[src/rtl/hex_fetch_if.sv]
// Bus bundle for the hex fetch stage: branch redirect, instruction memory
// port and the instruction hand-off towards execute.
interface hex_fetch_if #(
  parameter int ADDR_WIDTH = 18,
  parameter int DATA_WIDTH = 32
);
  logic                  redirect_valid;
  logic [ADDR_WIDTH-1:0] redirect_pc;
  logic                  mem_req;
  logic [ADDR_WIDTH-1:0] mem_addr;
  logic                  mem_rvalid;
  logic [DATA_WIDTH-1:0] mem_rdata;
  logic                  out_valid;
  logic                  out_ready;
  logic [3:0]            out_opc;
  logic [DATA_WIDTH-1:0] out_oreg;
  logic [ADDR_WIDTH-1:0] out_pc;
  logic [ADDR_WIDTH-1:0] out_next_pc;

  modport master (
    input  redirect_valid, redirect_pc, mem_rvalid, mem_rdata, out_ready,
    output mem_req, mem_addr, out_valid, out_opc, out_oreg, out_pc, out_next_pc
  );

  modport slave (
    output redirect_valid, redirect_pc, mem_rvalid, mem_rdata, out_ready,
    input  mem_req, mem_addr, out_valid, out_opc, out_oreg, out_pc, out_next_pc
  );
endinterface

[src/rtl/hex_fetch.sv]
// Instruction fetch for the hex processor: fetches 32-bit words, walks their
// bytes, folds PFIX/NFIX prefixes into oreg and issues complete instructions.
module hex_fetch #(
  parameter int                    ADDR_WIDTH = 18,
  parameter int                    DATA_WIDTH = 32,
  parameter logic [ADDR_WIDTH-1:0] RESET_PC   = '0
) (
  input  logic        clk,
  input  logic        rst,
  hex_fetch_if.master bus
);
  localparam logic [1:0] FETCH  = 2'd0;
  localparam logic [1:0] DECODE = 2'd1;
  localparam logic [1:0] ISSUE  = 2'd2;
  localparam logic [3:0] PFIX   = 4'hD;
  localparam logic [3:0] NFIX   = 4'hE;

  logic [1:0]            r_state;
  logic [ADDR_WIDTH-1:0] r_pc;
  logic [DATA_WIDTH-1:0] r_oreg;
  logic [DATA_WIDTH-1:0] r_word;
  logic                  r_drop;
  logic                  r_mem_req;
  logic                  r_out_valid;
  logic [3:0]            r_out_opc;
  logic [DATA_WIDTH-1:0] r_out_oreg;
  logic [ADDR_WIDTH-1:0] r_out_pc;
  logic [ADDR_WIDTH-1:0] r_out_next_pc;

  logic [1:0]            w_state_next;
  logic [ADDR_WIDTH-1:0] w_pc_next;
  logic [DATA_WIDTH-1:0] w_oreg_next;
  logic                  w_drop_next;
  logic                  w_word_load;
  logic                  w_load_out;
  logic                  w_clear_out;
  logic [7:0]            w_byte;
  logic [3:0]            w_opc;
  logic [DATA_WIDTH-1:0] w_opr_ext;
  logic [ADDR_WIDTH-1:0] w_pc_inc;
  logic [1:0]            w_step_state;
  logic                  w_accept;

  // Little-endian: the low two pc bits select the byte within the held word.
  assign w_byte       = r_word[{r_pc[1:0], 3'b000} +: 8];
  assign w_opc        = w_byte[7:4];
  assign w_opr_ext    = {{(DATA_WIDTH-4){1'b0}}, w_byte[3:0]};
  assign w_pc_inc     = r_pc + ADDR_WIDTH'(1);
  assign w_step_state = (w_pc_inc[1:0] == 2'b00) ? FETCH : DECODE;
  assign w_accept     = bus.mem_rvalid && r_mem_req;

  always_comb begin
    w_state_next = r_state;
    w_pc_next    = r_pc;
    w_oreg_next  = r_oreg;
    w_drop_next  = r_drop;
    w_word_load  = 1'b0;
    w_load_out   = 1'b0;
    w_clear_out  = 1'b0;
    if (bus.redirect_valid) begin
      w_state_next = FETCH;
      w_pc_next    = bus.redirect_pc;
      w_oreg_next  = '0;
      w_clear_out  = 1'b1;
      // A request still in flight must have its response swallowed.
      w_drop_next  = (r_state == FETCH) && r_mem_req && !bus.mem_rvalid;
    end else begin
      case (r_state)
        FETCH: begin
          if (w_accept) begin
            if (r_drop) begin
              w_drop_next = 1'b0;
            end else begin
              w_word_load  = 1'b1;
              w_state_next = DECODE;
            end
          end
        end
        DECODE: begin
          if (w_opc == PFIX) begin
            w_oreg_next  = (r_oreg | w_opr_ext) << 4;
            w_pc_next    = w_pc_inc;
            w_state_next = w_step_state;
          end else if (w_opc == NFIX) begin
            w_oreg_next  = {{(DATA_WIDTH-8){1'b1}}, w_byte[3:0], 4'b0000};
            w_pc_next    = w_pc_inc;
            w_state_next = w_step_state;
          end else begin
            w_load_out   = 1'b1;
            w_state_next = ISSUE;
          end
        end
        ISSUE: begin
          if (bus.out_ready) begin
            w_oreg_next  = '0;
            w_pc_next    = w_pc_inc;
            w_clear_out  = 1'b1;
            w_state_next = w_step_state;
          end
        end
        default: w_state_next = FETCH;
      endcase
    end
  end

  always_ff @(posedge clk or posedge rst) begin
    if (rst) begin
      r_state       <= FETCH;
      r_pc          <= RESET_PC;
      r_oreg        <= '0;
      r_word        <= '0;
      r_drop        <= 1'b0;
      r_mem_req     <= 1'b0;
      r_out_valid   <= 1'b0;
      r_out_opc     <= '0;
      r_out_oreg    <= '0;
      r_out_pc      <= '0;
      r_out_next_pc <= '0;
    end else begin
      r_state   <= w_state_next;
      r_pc      <= w_pc_next;
      r_oreg    <= w_oreg_next;
      r_drop    <= w_drop_next;
      r_mem_req <= (w_state_next == FETCH);
      if (w_word_load) begin
        r_word <= bus.mem_rdata;
      end
      if (w_load_out) begin
        r_out_valid   <= 1'b1;
        r_out_opc     <= w_opc;
        r_out_oreg    <= r_oreg | w_opr_ext;
        r_out_pc      <= r_pc;
        r_out_next_pc <= w_pc_inc;
      end else if (w_clear_out) begin
        r_out_valid <= 1'b0;
      end
    end
  end

  assign bus.mem_req     = r_mem_req;
  assign bus.mem_addr    = {r_pc[ADDR_WIDTH-1:2], 2'b00};
  assign bus.out_valid   = r_out_valid;
  assign bus.out_opc     = r_out_opc;
  assign bus.out_oreg    = r_out_oreg;
  assign bus.out_pc      = r_out_pc;
  assign bus.out_next_pc = r_out_next_pc;
endmodule

[src/flat_wrapper.sv]
// flat-port wrapper written by rule: the top's interface ports become plain ports
module hex_fetch_flat 
#(
  parameter int                    ADDR_WIDTH = 18,
  parameter int                    DATA_WIDTH = 32,
  parameter logic [ADDR_WIDTH-1:0] RESET_PC   = '0
)
  (clk, rst, bus_redirect_valid, bus_redirect_pc, bus_mem_rvalid, bus_mem_rdata, bus_out_ready, bus_mem_req, bus_mem_addr, bus_out_valid, bus_out_opc, bus_out_oreg, bus_out_pc, bus_out_next_pc);
  hex_fetch_if #(.ADDR_WIDTH(ADDR_WIDTH), .DATA_WIDTH(DATA_WIDTH)) bus_i ();
  input  logic clk;
  input  logic rst;
  input wire logic [$bits(bus_i.redirect_valid)-1:0] bus_redirect_valid;
  input wire logic [$bits(bus_i.redirect_pc)-1:0] bus_redirect_pc;
  input wire logic [$bits(bus_i.mem_rvalid)-1:0] bus_mem_rvalid;
  input wire logic [$bits(bus_i.mem_rdata)-1:0] bus_mem_rdata;
  input wire logic [$bits(bus_i.out_ready)-1:0] bus_out_ready;
  output wire logic [$bits(bus_i.mem_req)-1:0] bus_mem_req;
  output wire logic [$bits(bus_i.mem_addr)-1:0] bus_mem_addr;
  output wire logic [$bits(bus_i.out_valid)-1:0] bus_out_valid;
  output wire logic [$bits(bus_i.out_opc)-1:0] bus_out_opc;
  output wire logic [$bits(bus_i.out_oreg)-1:0] bus_out_oreg;
  output wire logic [$bits(bus_i.out_pc)-1:0] bus_out_pc;
  output wire logic [$bits(bus_i.out_next_pc)-1:0] bus_out_next_pc;
  assign bus_i.redirect_valid = bus_redirect_valid;
  assign bus_i.redirect_pc = bus_redirect_pc;
  assign bus_i.mem_rvalid = bus_mem_rvalid;
  assign bus_i.mem_rdata = bus_mem_rdata;
  assign bus_i.out_ready = bus_out_ready;
  assign bus_mem_req = bus_i.mem_req;
  assign bus_mem_addr = bus_i.mem_addr;
  assign bus_out_valid = bus_i.out_valid;
  assign bus_out_opc = bus_i.out_opc;
  assign bus_out_oreg = bus_i.out_oreg;
  assign bus_out_pc = bus_i.out_pc;
  assign bus_out_next_pc = bus_i.out_next_pc;
  hex_fetch #(.ADDR_WIDTH(ADDR_WIDTH), .DATA_WIDTH(DATA_WIDTH), .RESET_PC(RESET_PC)) u_core (.clk(clk), .rst(rst), .bus(bus_i));
endmodule
[config.mk]
export PLATFORM = ihp-sg13g2
export DESIGN_NAME = hex_fetch_flat
export DESIGN_NICKNAME = d
export VERILOG_FILES = /design/src/rtl/hex_fetch_if.sv /design/src/rtl/hex_fetch.sv /design/src/flat_wrapper.sv
export SDC_FILE = /design/constraint.sdc
export NUM_CORES = 1
export LEC_CHECK = 0
export BUFFER_PORTS_ARGS = -buffer_cell sg13g2_buf_2
export CORE_MARGIN = 25
export CORE_UTILIZATION = 50
export CTS_CLUSTER_DIAMETER = 150
export DETAILED_ROUTE_END_ITERATION = 8
export HOLD_SLACK_MARGIN = 0.1
export MAX_ROUTING_LAYER = Metal4
export PLACE_DENSITY = 0.78
export SLEW_MARGIN = 20
export SYNTH_ARGS = -nofsm -noshare
export SYNTH_HDL_FRONTEND = slang
export SYNTH_SLANG_ARGS = --single-unit
export TNS_END_PERCENT = 1
[constraint.sdc]
create_clock -name clk -period 3.6 [get_ports clk]
set_clock_uncertainty 0.15 [all_clocks]
set_input_delay 0.54 -clock clk [delete_from_list [all_inputs] [get_ports clk]]
set_output_delay 0.54 -clock clk [all_outputs]
set_load 0.005 [all_outputs]
## Yosys cells after proc, flatten, opt, wreduce, memory -nomap -nowiden

Index checks and enable logic that the tools add are counted.

- Flip-flop bits (word level): 159
- Input port bits: 55
- Output and inout bits: 92
- Word-level logic and storage cells: 67

- $add $sub $neg: 1
- Equal/unequal tests: 6
- Shift-type cells: 1
- Mux-type cells: 34
- Bitwise logic cells: 1
- Reductions and logical operators: 13

Operator list:

| kind | count |
|---|---|
| $mux W32 | 4 |
| $mux W18 | 4 |
| $pmux W32 S2 | 1 |
| $pmux W18 S2 | 1 |
| $or A32 B4 Y32 | 1 |
| $shiftx A32 B6 Y8 | 1 |
| $add A18 B1 Y18 const B | 1 |
| $mux W1 | 17 |
| $mux W2 | 6 |
| $eq A4 B4 Y1 const B | 2 |
| $logic_not A2 Y1 | 3 |
| $pmux W2 S3 | 1 |
| $reduce_bool A2 Y1 | 3 |
| $ne A4 B2 Y1 const B | 1 |
| $logic_and A1 B1 Y1 | 3 |
| $ne A3 B3 Y1 const B | 1 |
| $reduce_and A3 Y1 | 1 |
| $reduce_bool A3 Y1 | 1 |
| $eq A2 B1 Y1 const B | 1 |
| $eq A2 B2 Y1 const B | 1 |
| $reduce_and A2 Y1 | 1 |
| $logic_not A1 Y1 | 1 |

## Depth between registers and ports, before layout

Gate-level depths: netlist (run 1).

- Depth in word-level cells: 8
- Mapped depth: 10
- Gate-level depth less buffers: 5

## Worst setup path after synthesis (run 1)

No wires, ideal clock.

- Path kind: input -> register
- From: in bus_redirect_valid
- To: reg u_core.r_word[0]
- Setup time: 0.122 ns
- Data arrival time: 1.274 ns
- Required time: 3.328 ns
- Setup slack: 2.054 ns
- Stages: 6
- Path buffers: 3
- Cells stage by stage: buf_1 nor2_1 nand3_1 buf_1 buf_1 mux2_1

- Word-level cells in the longest chain between the ends: 1

Ends and longest elaborated chain:

| element | RTL line | text |
|---|---|---|
| start: declaration | flat_wrapper.sv:12 | `input wire logic [$bits(bus_i.redirect_valid)-1:0] bus_redirect_valid;` |
| $mux W1 | hex_fetch.sv:60 | `if (bus.redirect_valid) begin` |
| end signal: assignment | hex_fetch.sv:126 | `r_word <= bus.mem_rdata;` |
| end: declaration | hex_fetch.sv:21 | `logic [DATA_WIDTH-1:0] r_word;` |

No other way between the ends.
A chain may end at the register's enable or synchronous reset.

## Final worst setup path (run 1)

- From: reg u_core.r_pc[0]
- To: reg u_core.r_out_pc[12], in the netlist u_core.bus.out_pc[12]

- Word-level cells in the longest chain between the ends: 6
- Elaborated cells on any way between the ends: 7
- Classes of those cells: eq/ne: 2; shift: 1; mux: 4

Ends and longest elaborated chain:

| element | RTL line | text |
|---|---|---|
| start: declaration | hex_fetch.sv:19 | `logic [ADDR_WIDTH-1:0] r_pc;` |
| start signal: assignment | hex_fetch.sv:121 | `r_pc <= w_pc_next;` |
| $shiftx A32 B6 Y8 * | hex_fetch.sv:45 | `assign w_byte = r_word[{r_pc[1:0], 3'b000} +: 8];` |
| $eq A4 B4 Y1 | hex_fetch.sv:84 | `end else if (w_opc == NFIX) begin` |
| $mux W1 | hex_fetch.sv:84 |  |
| $mux W1 * | hex_fetch.sv:80 | `if (w_opc == PFIX) begin` |
| $mux W1 * | hex_fetch.sv:68 | `case (r_state)` |
| $mux W1 * | hex_fetch.sv:60 |  |
| end signal: assignment | hex_fetch.sv:132 | `r_out_pc <= r_pc;` |
| end: declaration | hex_fetch.sv:27 | `logic [ADDR_WIDTH-1:0] r_out_pc;` |

Every way passes the cells marked *; elsewhere a longest branch is shown, timed or not.

==> metrics.cfg, run 1 <==
[clocking]
htree_levels=5
clock-sinks=155
cts_tree=done
clk_pin_slew_ps=30
cts-root-buf=buf_8
clockBufferDepth=3
cts_resized=0
cts_setup_buffers=0
cts_buffers=49
postCtsHoldBufs=0
clk_latency_ps=370

[setup_path]
worst-path-buf-inv=4
worst_setup_path_end_kind=register
critical_path.top_delay_family=buffers and inverters
cp.arrival_ps=2530
critPathMaxFanout=8
cp_slowest_stage_delay_ps=310
required_ps=3700
critPathMostFrequentCell=buf_1
cp-start-kind=register
crit_type=reg -> reg
crit_slowest_cell=mux4_1
crit_chain=buf_1, mux4_1, xor2_1, a21o_1, buf_2, buf_1, buf_1, mux2_1

[layout]
drive_gt1_share_pct=24.7
final_cell_mix=155 x dfrbpq_1, 148 x buf_2, 85 x mux2_1
final_core_util_pct=61.7
area_growth_syn_to_layout_pct=19.0
final_cells=838
antennaDiodeCount=0
layout.area.seq_sq_um=7590
finish.instance_area_sq_um=15900
multi_input_area_sq_um=4840
layout.nets=890
final_common_cell=dfrbpq_1
fill_cells=1232

[drt]
drtIter0Drc=319
num_vias=5325
wl_metal3_um=11300
metal2Wirelength_um=14400
ant_nets=0
first_pass_iters=4
routedWlPerCell_um=31.3
remaining_drc_errors=0
wl_metal4_um=540
via_per_inst=6.35
wirelength_um=26200

[sta]
period_needed_ps=2430
finalHoldViolations=0
finalCritPeriodShare_pct=67.5
fin_setup_tns_ps=0
max-slew-margin-rel_pct=85.6
drv_fanout=1
slew_viol_final=0
worst_pin_slew_ps=360
fmax_mhz=412
rsz0062_at_grt=no
setup_viol=0

[global_route]
grt_first_pass_wirelength_um=39900
grt_usage_pct=10.5
grt.overflow.total=0
grt_start_max_net_pins=17
antenna_found_initial=0
grt_pass1_vias=5581

[outcome]
violations=max-fanout violations
status=finished, violations left

[floorplanning]
taps=0
die_x_um=214
top_level_ports=147
die_y_um=214
initial_utilization_pct=51.8
dieArea_sq_um=45600
placementRows=42
coreArea_sq_um=25800

[placed_design]
place_inst=784
place_hpwl_um=20200
place_congestion=0.689
port_buffers=144
post_dp_cell_area_sq_um=14400

[run]
drv_cap=0

[synthesis]
yosysTopAreaCellShare_pct=56.8
avgSynthCellArea_sq_um=21.3
yosys.area.top_type=dfrbpq_1
netlist_area_sq_um=13400
ys_ff_latch=155
synthTopCellsByArea=dfrbpq_1 57%, mux2_1 12%, nand2_1 4.0%
ys_types=31
synthCells=627
yosysWarnings=1
synthFlopType=dfrbpq_1
seq_area_frac_synth_pct=56.8

[power_and_ir_drop]
ir_drop_v=0.00651
p_per_area_nw_per_um2=416
leakage_nw=746

[min_path]
hp-class=reg -> reg

stage by stage:
step	hold WS, ps	setup WS, ps	power [W]
after floorplan	120	62.6	0.00429
after global placement	122	1310	0.00470
after detailed placement	126	1210	0.00476
after CTS	134	1190	0.00668
after global routing	151	1020	0.00692
final	136	1170	0.00663
cell families (layout without fill, tap and decap cells):
kind of cell	Yosys count	count (layout)	share of synthesized area, %
AOI/OAI and AO/OA	71	71	5.45
xor gates and xnor gates	19	19	2.06
buffers and inverters	77	287	7.04
DFF	155	155	56.8
muxes	93	93	13.8
other	1	2	0.0542
and+or+nand+nor	211	211	14.8
synth_stat cells (15+ instances only):
| master | n |
|---|---|
| dfrbpq_1 | 155 |
| or3_1 | 24 |
| nor3_1 | 26 |
| nand3_1 | 24 |
| nand2_1 | 74 |
| a22oi_1 | 15 |
| nor2b_1 | 16 |
| o21ai_1 | 25 |
| mux2_1 | 85 |
| a21oi_1 | 20 |
| buf_8 | 15 |
| buf_1 | 45 |
| or4_1 | 16 |
sequential cells by signal (all words and copies together), names as in the netlist, 2 cells and up:
signal and count:
u_core.r_word 32, u_core.r_state 2, u_core.bus.out_pc 18, u_core.r_pc 18, u_core.bus.out_next_pc 18, u_core.bus.out_oreg 32, u_core.bus.out_opc 4, u_core.r_oreg 28
per-layer routing:
metal	track usage, %	vias up	part of all wire (%)
Metal1	-	2730	-
Metal2	19.6	2470	55
Metal3	11.6	125	43
Metal4	0.0870	0	2.1
Metal5	-	-	0
worst register-to-register path, stage delays in order, from the launching register on:
cell and delay, ps:
dfrbpq_1 260, buf_1 220, mux4_1 310, xor2_1 240, a21o_1 300, buf_2 210, buf_1 210, buf_1 210
mux2_1 190
area by class of cell:
type,instances,share of cell area (%)
inverter,5,0.171
clock inverter,5,0.171
timing repair buffer,228,12.1
sequential,155,47.7
multi-input combinational,394,30.4
clock buffer,49,9.44
tie,2,0.0911
power by group:
part	internal (W)	switching [W]	total [W]
Clock	0.00132	0.000585	0.00191
Combinational	0.000701	0.000596	0.00130
Sequential	0.00317	0.000256	0.00343
Total	0.00520	0.00144	0.00663
path summary, 6_finish.rpt:
path / start / to / slack, ps / cells past startpoint
worst max-delay path: u_core.r_pc[0] / u_core.bus.out_pc[12] / 1170 / 8
worst min-delay path: u_core.bus.out_next_pc[11] / u_core.bus.out_next_pc[11] / 140 / 2
worst max register to register: u_core.r_pc[0] / u_core.bus.out_pc[12] / 1170 / 8
worst min register to register: u_core.bus.out_next_pc[11] / u_core.bus.out_next_pc[11] / 140 / 2
max in group asynchronous: rst / u_core.bus.out_pc[2] / 2030 / 6
min in group asynchronous: rst / u_core.bus.out_opc[1] / 380 / 2
Note: power is estimated with default switching activity, not from simulation.
==> run 2, diff against run 1 <==
ABC_AREA = 1   (was unset)
CORE_UTILIZATION = 49   (was 50)
PLACE_DENSITY = 0.77   (was 0.78)
clock period = 1.98 ns   (was 3.6 ns; I/O delays follow)
==> metrics.cfg, run 2 <==
[synthesis]
netlist_area_sq_um=12100
avgSynthCellArea_sq_um=18.9
synth_mux_area_share_pct=6.15
ys_types=29
synth-compound-area-share_pct=12.5
synth_xor_xnor_area_share_pct=1.32
synthTopCellsByArea=dfrbpq_1 63%, mux2_1 6.1%, o21ai_1 5.8%
synthTopCellsByCount=155 x dfrbpq_1, 86 x nor2_1, 78 x o21ai_1
synthFlopType=dfrbpq_1
post-synth-top-count-cell=dfrbpq_1
synth-simple-area-share_pct=10.4
yosys.area.top_type=dfrbpq_1
synth_comb_area_leader=compound AO/OA/AOI/OAI gates
ys_ff_latch=155
synthCells=640
yosysWarnings=1
seq_area_frac_synth_pct=62.8
yosysTopAreaCellShare_pct=62.8

[drt]
routedWlPerCell_um=29.9
num_vias=5566
drtIter0Drc=333
top_layer=Metal4
metal2Wirelength_um=15400
wl_metal4_um=569
ant_nets=0
remaining_drc_errors=0
wirelength_um=27900
first_pass_iters=4
via_per_inst=5.96
wl_metal3_um=11900

[clocking]
htree_levels=5
clk_latency_ps=390
cts-root-buf=buf_8
clockBufferDepth=3
cts_buffers=49
clk_pin_slew_ps=30
clock-sinks=155
cts_tree=done

[global_route]
grt_pass1_vias=5747
antenna_found_initial=0
grt_start_max_net_pins=17
grt.overflow.total=0
grt_usage_pct=12.0
grt_first_pass_wirelength_um=41900

[sta]
setup_viol=0
fin_setup_tns_ps=0
worst_pin_slew_ps=299
finalCritPeriodShare_pct=90.9
max-slew-margin-rel_pct=88.1
period_needed_ps=1800
timing.final.ws_setup_ps=181
finalHoldViolations=0
slew_viol_final=0
fmax_mhz=556
drv_fanout=1
rsz0062_at_grt=yes

[layout]
final_cells=934
antennaDiodeCount=0
final_cell_mix=162 x buf_2, 153 x dfrbpq_1, 83 x nor2_1
multi_input_area_sq_um=3700
area_growth_syn_to_layout_pct=34.2
drive_gt1_share_pct=26.0
fill_cells=1058
layout.area.seq_sq_um=7600
final_core_util_pct=67.0
layout.nets=986
final_common_cell=buf_2

[floorplanning]
taps=0
dieArea_sq_um=42900
coreArea_sq_um=24300
top_level_ports=147
initial_utilization_pct=49.9
placementRows=41
die_x_um=207
die_y_um=207

[placed_design]
preCtsSetupSlack_ps=38.7
port_buffers=144
place_inst=822
place_congestion=0.695
place_hpwl_um=20300

[power_and_ir_drop]
power_w=0.0119
p_per_area_nw_per_um2=735
pwr-share-seq_pct=52.6
internal_power_w=0.00936
pwr-share-clk_pct=29.1
switchingPower_w=0.00258
leakage_nw=654
pwr-share-comb_pct=18.4
ir_drop_v=0.0138
switching_share_pct=21.6

[setup_path]
cp.arrival_ps=1900
worst_setup_path_end_kind=register
critPathMaxFanout=7
crit_type=reg -> reg
cp-start-kind=register
required_ps=2080

[run]
drv_cap=0

[outcome]
status=finished, violations left
violations=max-fanout violations

[min_path]
hp-class=reg -> reg

run 2: layout make-up:
cell class | count | share of cell area [%]
timing repair buffer | 293 | 18.7
tie | 2 | 0.0894
inverter | 63 | 2.20
clock inverter | 5 | 0.168
multi-input combinational | 367 | 22.8
sequential | 155 | 46.8
clock buffer | 49 | 9.26
run 2: layer usage:
metal	up-vias	global-route usage, %
Metal5	-	-
Metal4	0	0.0830
Metal3	133	13.1
Metal2	2598	22.6
Metal1	2835	-
run 2: what timing repair did:
item | 4_1_cts | 5_1_grt
resized for setup | 0 | 18
setup endpoints to repair | 0 | 119
hold endpoints to repair | 54 | 2
hold buffers | 53 | 1
setup buffers | 0 | 4
run 2: final timing paths:
check / slack [ps] / end / cells after the start / start
hold reg to reg: 140 / u_core.bus.out_next_pc[7] / 2 / u_core.bus.out_next_pc[7]
hold / removal: 140 / u_core.bus.out_next_pc[7] / 2 / u_core.bus.out_next_pc[7]
max in group asynchronous: 1120 / u_core.bus.out_oreg[30] / 5 / rst
setup reg to reg: 180 / u_core.bus.out_next_pc[2] / 11 / u_core.r_pc[0]
min in group asynchronous: 190 / u_core.bus.out_next_pc[16] / 3 / rst
setup / recovery: 180 / u_core.bus.out_next_pc[2] / 11 / u_core.r_pc[0]
run 2: through the flow:
step                      cell area, sq um  hold slack [ps]
after global routing                 16200              144
final                                16200              140
after global placement               13700              132
after floorplan                      12100              121
after detailed placement             13700              132
after CTS                            16100              105
run 2: worst max-delay path: stages, from the launching register on:
cell      delay (ps)
dfrbpq_2         230
buf_4            140
nor2_1            40
nor3_1           130
nor2_2            90
xor2_1           110
nand2b_1          60
nand3_1          110
nor2_2           120
buf_4            140
buf_1            150
mux2_1           190
run 2: cell families after synthesis:
kind of cell | after synthesis
AO/OA/AOI/OAI | 157
multiplexers | 41
buffers and inverters | 117
XOR/XNOR | 11
flip-flops | 155
other | 1
AND/OR/NAND/NOR | 158
run 2: power groups by stage:
stage	registers, W	logic [W]	clock network, W
2_1_floorplan	0.00617	0.00109	0
3_3_place_gp	0.00626	0.00202	0
3_5_place_dp	0.00629	0.00209	0
4_1_cts	0.00627	0.00219	0.00348
5_1_grt	0.00637	0.00244	0.00364
6_report	0.00628	0.00219	0.00347
==> run 3, diff against run 2 <==
MAX_ROUTING_LAYER = unset   (was Metal4)
==> metrics.cfg, run 3 (same netlist as run 2, synthesis figures left out) <==
[outcome]
status=finished, violations left
violations=max-fanout violations

[floorplanning]
coreArea_sq_um=24300
die_y_um=207
taps=0
placementRows=41
die_x_um=207
initial_utilization_pct=49.9
top_level_ports=147
dieArea_sq_um=42900

[clocking]
cts-root-buf=buf_8
clk_latency_ps=380
cts_buffers=49
htree_levels=5
clockBufferDepth=3
cts_tree=done
clk_pin_slew_ps=30
clock-sinks=155

[power_and_ir_drop]
leakage_nw=654
pwr-share-comb_pct=18.4
pwr-share-clk_pct=29.1
pwr-share-seq_pct=52.5
power_w=0.0119
switching_share_pct=21.6
p_per_area_nw_per_um2=735
switchingPower_w=0.00258
ir_drop_v=0.0138
internal_power_w=0.00936

[setup_path]
critPathMaxFanout=8
crit-reg2reg-launch=u_core.r_pc[0]
cp-start-kind=register
required_ps=2070
r2r_slack_ps=170
cp-endpoint=u_core.r_pc[11]
crit_start=u_core.r_pc[0]
crit_type=reg -> reg
worst_setup_path_end_kind=register
r2r_cells=13
rr_endpoint=u_core.r_pc[11]
cp.arrival_ps=1900

[global_route]
grt_first_pass_wirelength_um=41700
grt.overflow.total=0
grt_start_max_net_pins=17
antenna_found_initial=0
grt_pass1_vias=5714
grt_usage_pct=8.69

[sta]
finalCritPeriodShare_pct=91.3
period_needed_ps=1810
fmax_mhz=553
max-slew-margin-rel_pct=88.0
worst_pin_slew_ps=302
rsz0062_at_grt=yes
slew_viol_final=0
finalHoldViolations=0
setup_viol=0
drv_fanout=1

[drt]
routedWlPerCell_um=29.9
via_per_inst=5.94
remaining_drc_errors=0
ant_nets=0
num_vias=5552
wirelength_um=27900
first_pass_iters=4
drtIter0Drc=384

[layout]
final_core_util_pct=67.0
antennaDiodeCount=0
layout.nets=986
final_cell_mix=162 x buf_2, 153 x dfrbpq_1, 83 x nor2_1
drive_gt1_share_pct=26.0
fill_cells=1058
final_common_cell=buf_2
area_growth_syn_to_layout_pct=34.2

[placed_design]
place_congestion=0.556
place_hpwl_um=20300
port_buffers=144

[run]
drv_cap=0

[min_path]
hp-class=reg -> reg

run 3: what timing repair did:
action                                  CTS  global route
hold buffers                             53             1
endpoints found under the setup margin    0           119
setup buffers                             0             4
resized for setup                         0            18
hold endpoints to repair                 54             2
run 3: layer usage:
| layer | global-route usage, % | wire length (um) |
|---|---|---|
| Metal5 | 0 | 25 |
| Metal2 | 22.6 | 15300 |
| Metal4 | 0.0830 | 667 |
| Metal3 | 13.1 | 11900 |
run 3: layout make-up:
| cell class | count | area, sq um | area share (%) |
|---|---|---|---|
| repair buffers | 293 | 3040 | 18.7 |
| multi-input cells | 367 | 3700 | 22.8 |
| tie cells | 2 | 14.5 | 0.0894 |
| clock buffers | 49 | 1500 | 9.26 |
| flip-flops and latches | 155 | 7600 | 46.8 |
| inverters | 63 | 357 | 2.20 |
| clock inverters | 5 | 27.2 | 0.168 |
run 3: worst max-delay path: stages, from the launching register on:
cell and delay [ps]:
dfrbpq_2 230, buf_4 140, nor2_1 40, nor3_1 130, nor2_2 90, xor2_1 110, nand2b_1 60, nand3b_1 80
nand2_1 70, nor2_1 100, buf_2 170, buf_2 140, a22oi_1 80, o21ai_1 70
run 3: worst min-delay path by stage:
stage	depth (start not counted)	slack, ps	endpoint	from
2_1_floorplan	2	120	u_core.r_word[28]	u_core.r_word[28]
3_3_place_gp	2	130	u_core.bus.out_pc[0]	u_core.bus.out_pc[0]
3_5_place_dp	2	130	u_core.bus.out_pc[0]	u_core.bus.out_pc[0]
4_1_cts	4	100	u_core.r_pc[13]	bus_redirect_valid
5_1_grt	2	150	u_core.bus.out_valid	u_core.r_state[0]
6_report	2	140	u_core.bus.out_pc[0]	u_core.bus.out_pc[0]
run 3: through the flow:
step                hold WS, ps  std cells  worst slack [ps]  instance area [sq um]  setup TNS [ps]
global route                152        934             -29.1                  16200            -119
CTS                         105        929              10.4                  16100               0
global placement            132        822               118                  13700               0
finish                      141        934               173                  16200               0
detailed placement          132        822              38.7                  13700               0
floorplan                   121        641               118                  12100               0
run 3: power by group through the flow:
stage                     logic (W)  clock network [W]  registers [W]
after detailed placement    0.00209                  0        0.00629
after global routing        0.00244            0.00363        0.00637
final                       0.00219            0.00347        0.00628
after CTS                   0.00219            0.00348        0.00627
after floorplan             0.00109                  0        0.00617
after global placement      0.00202                  0        0.00626
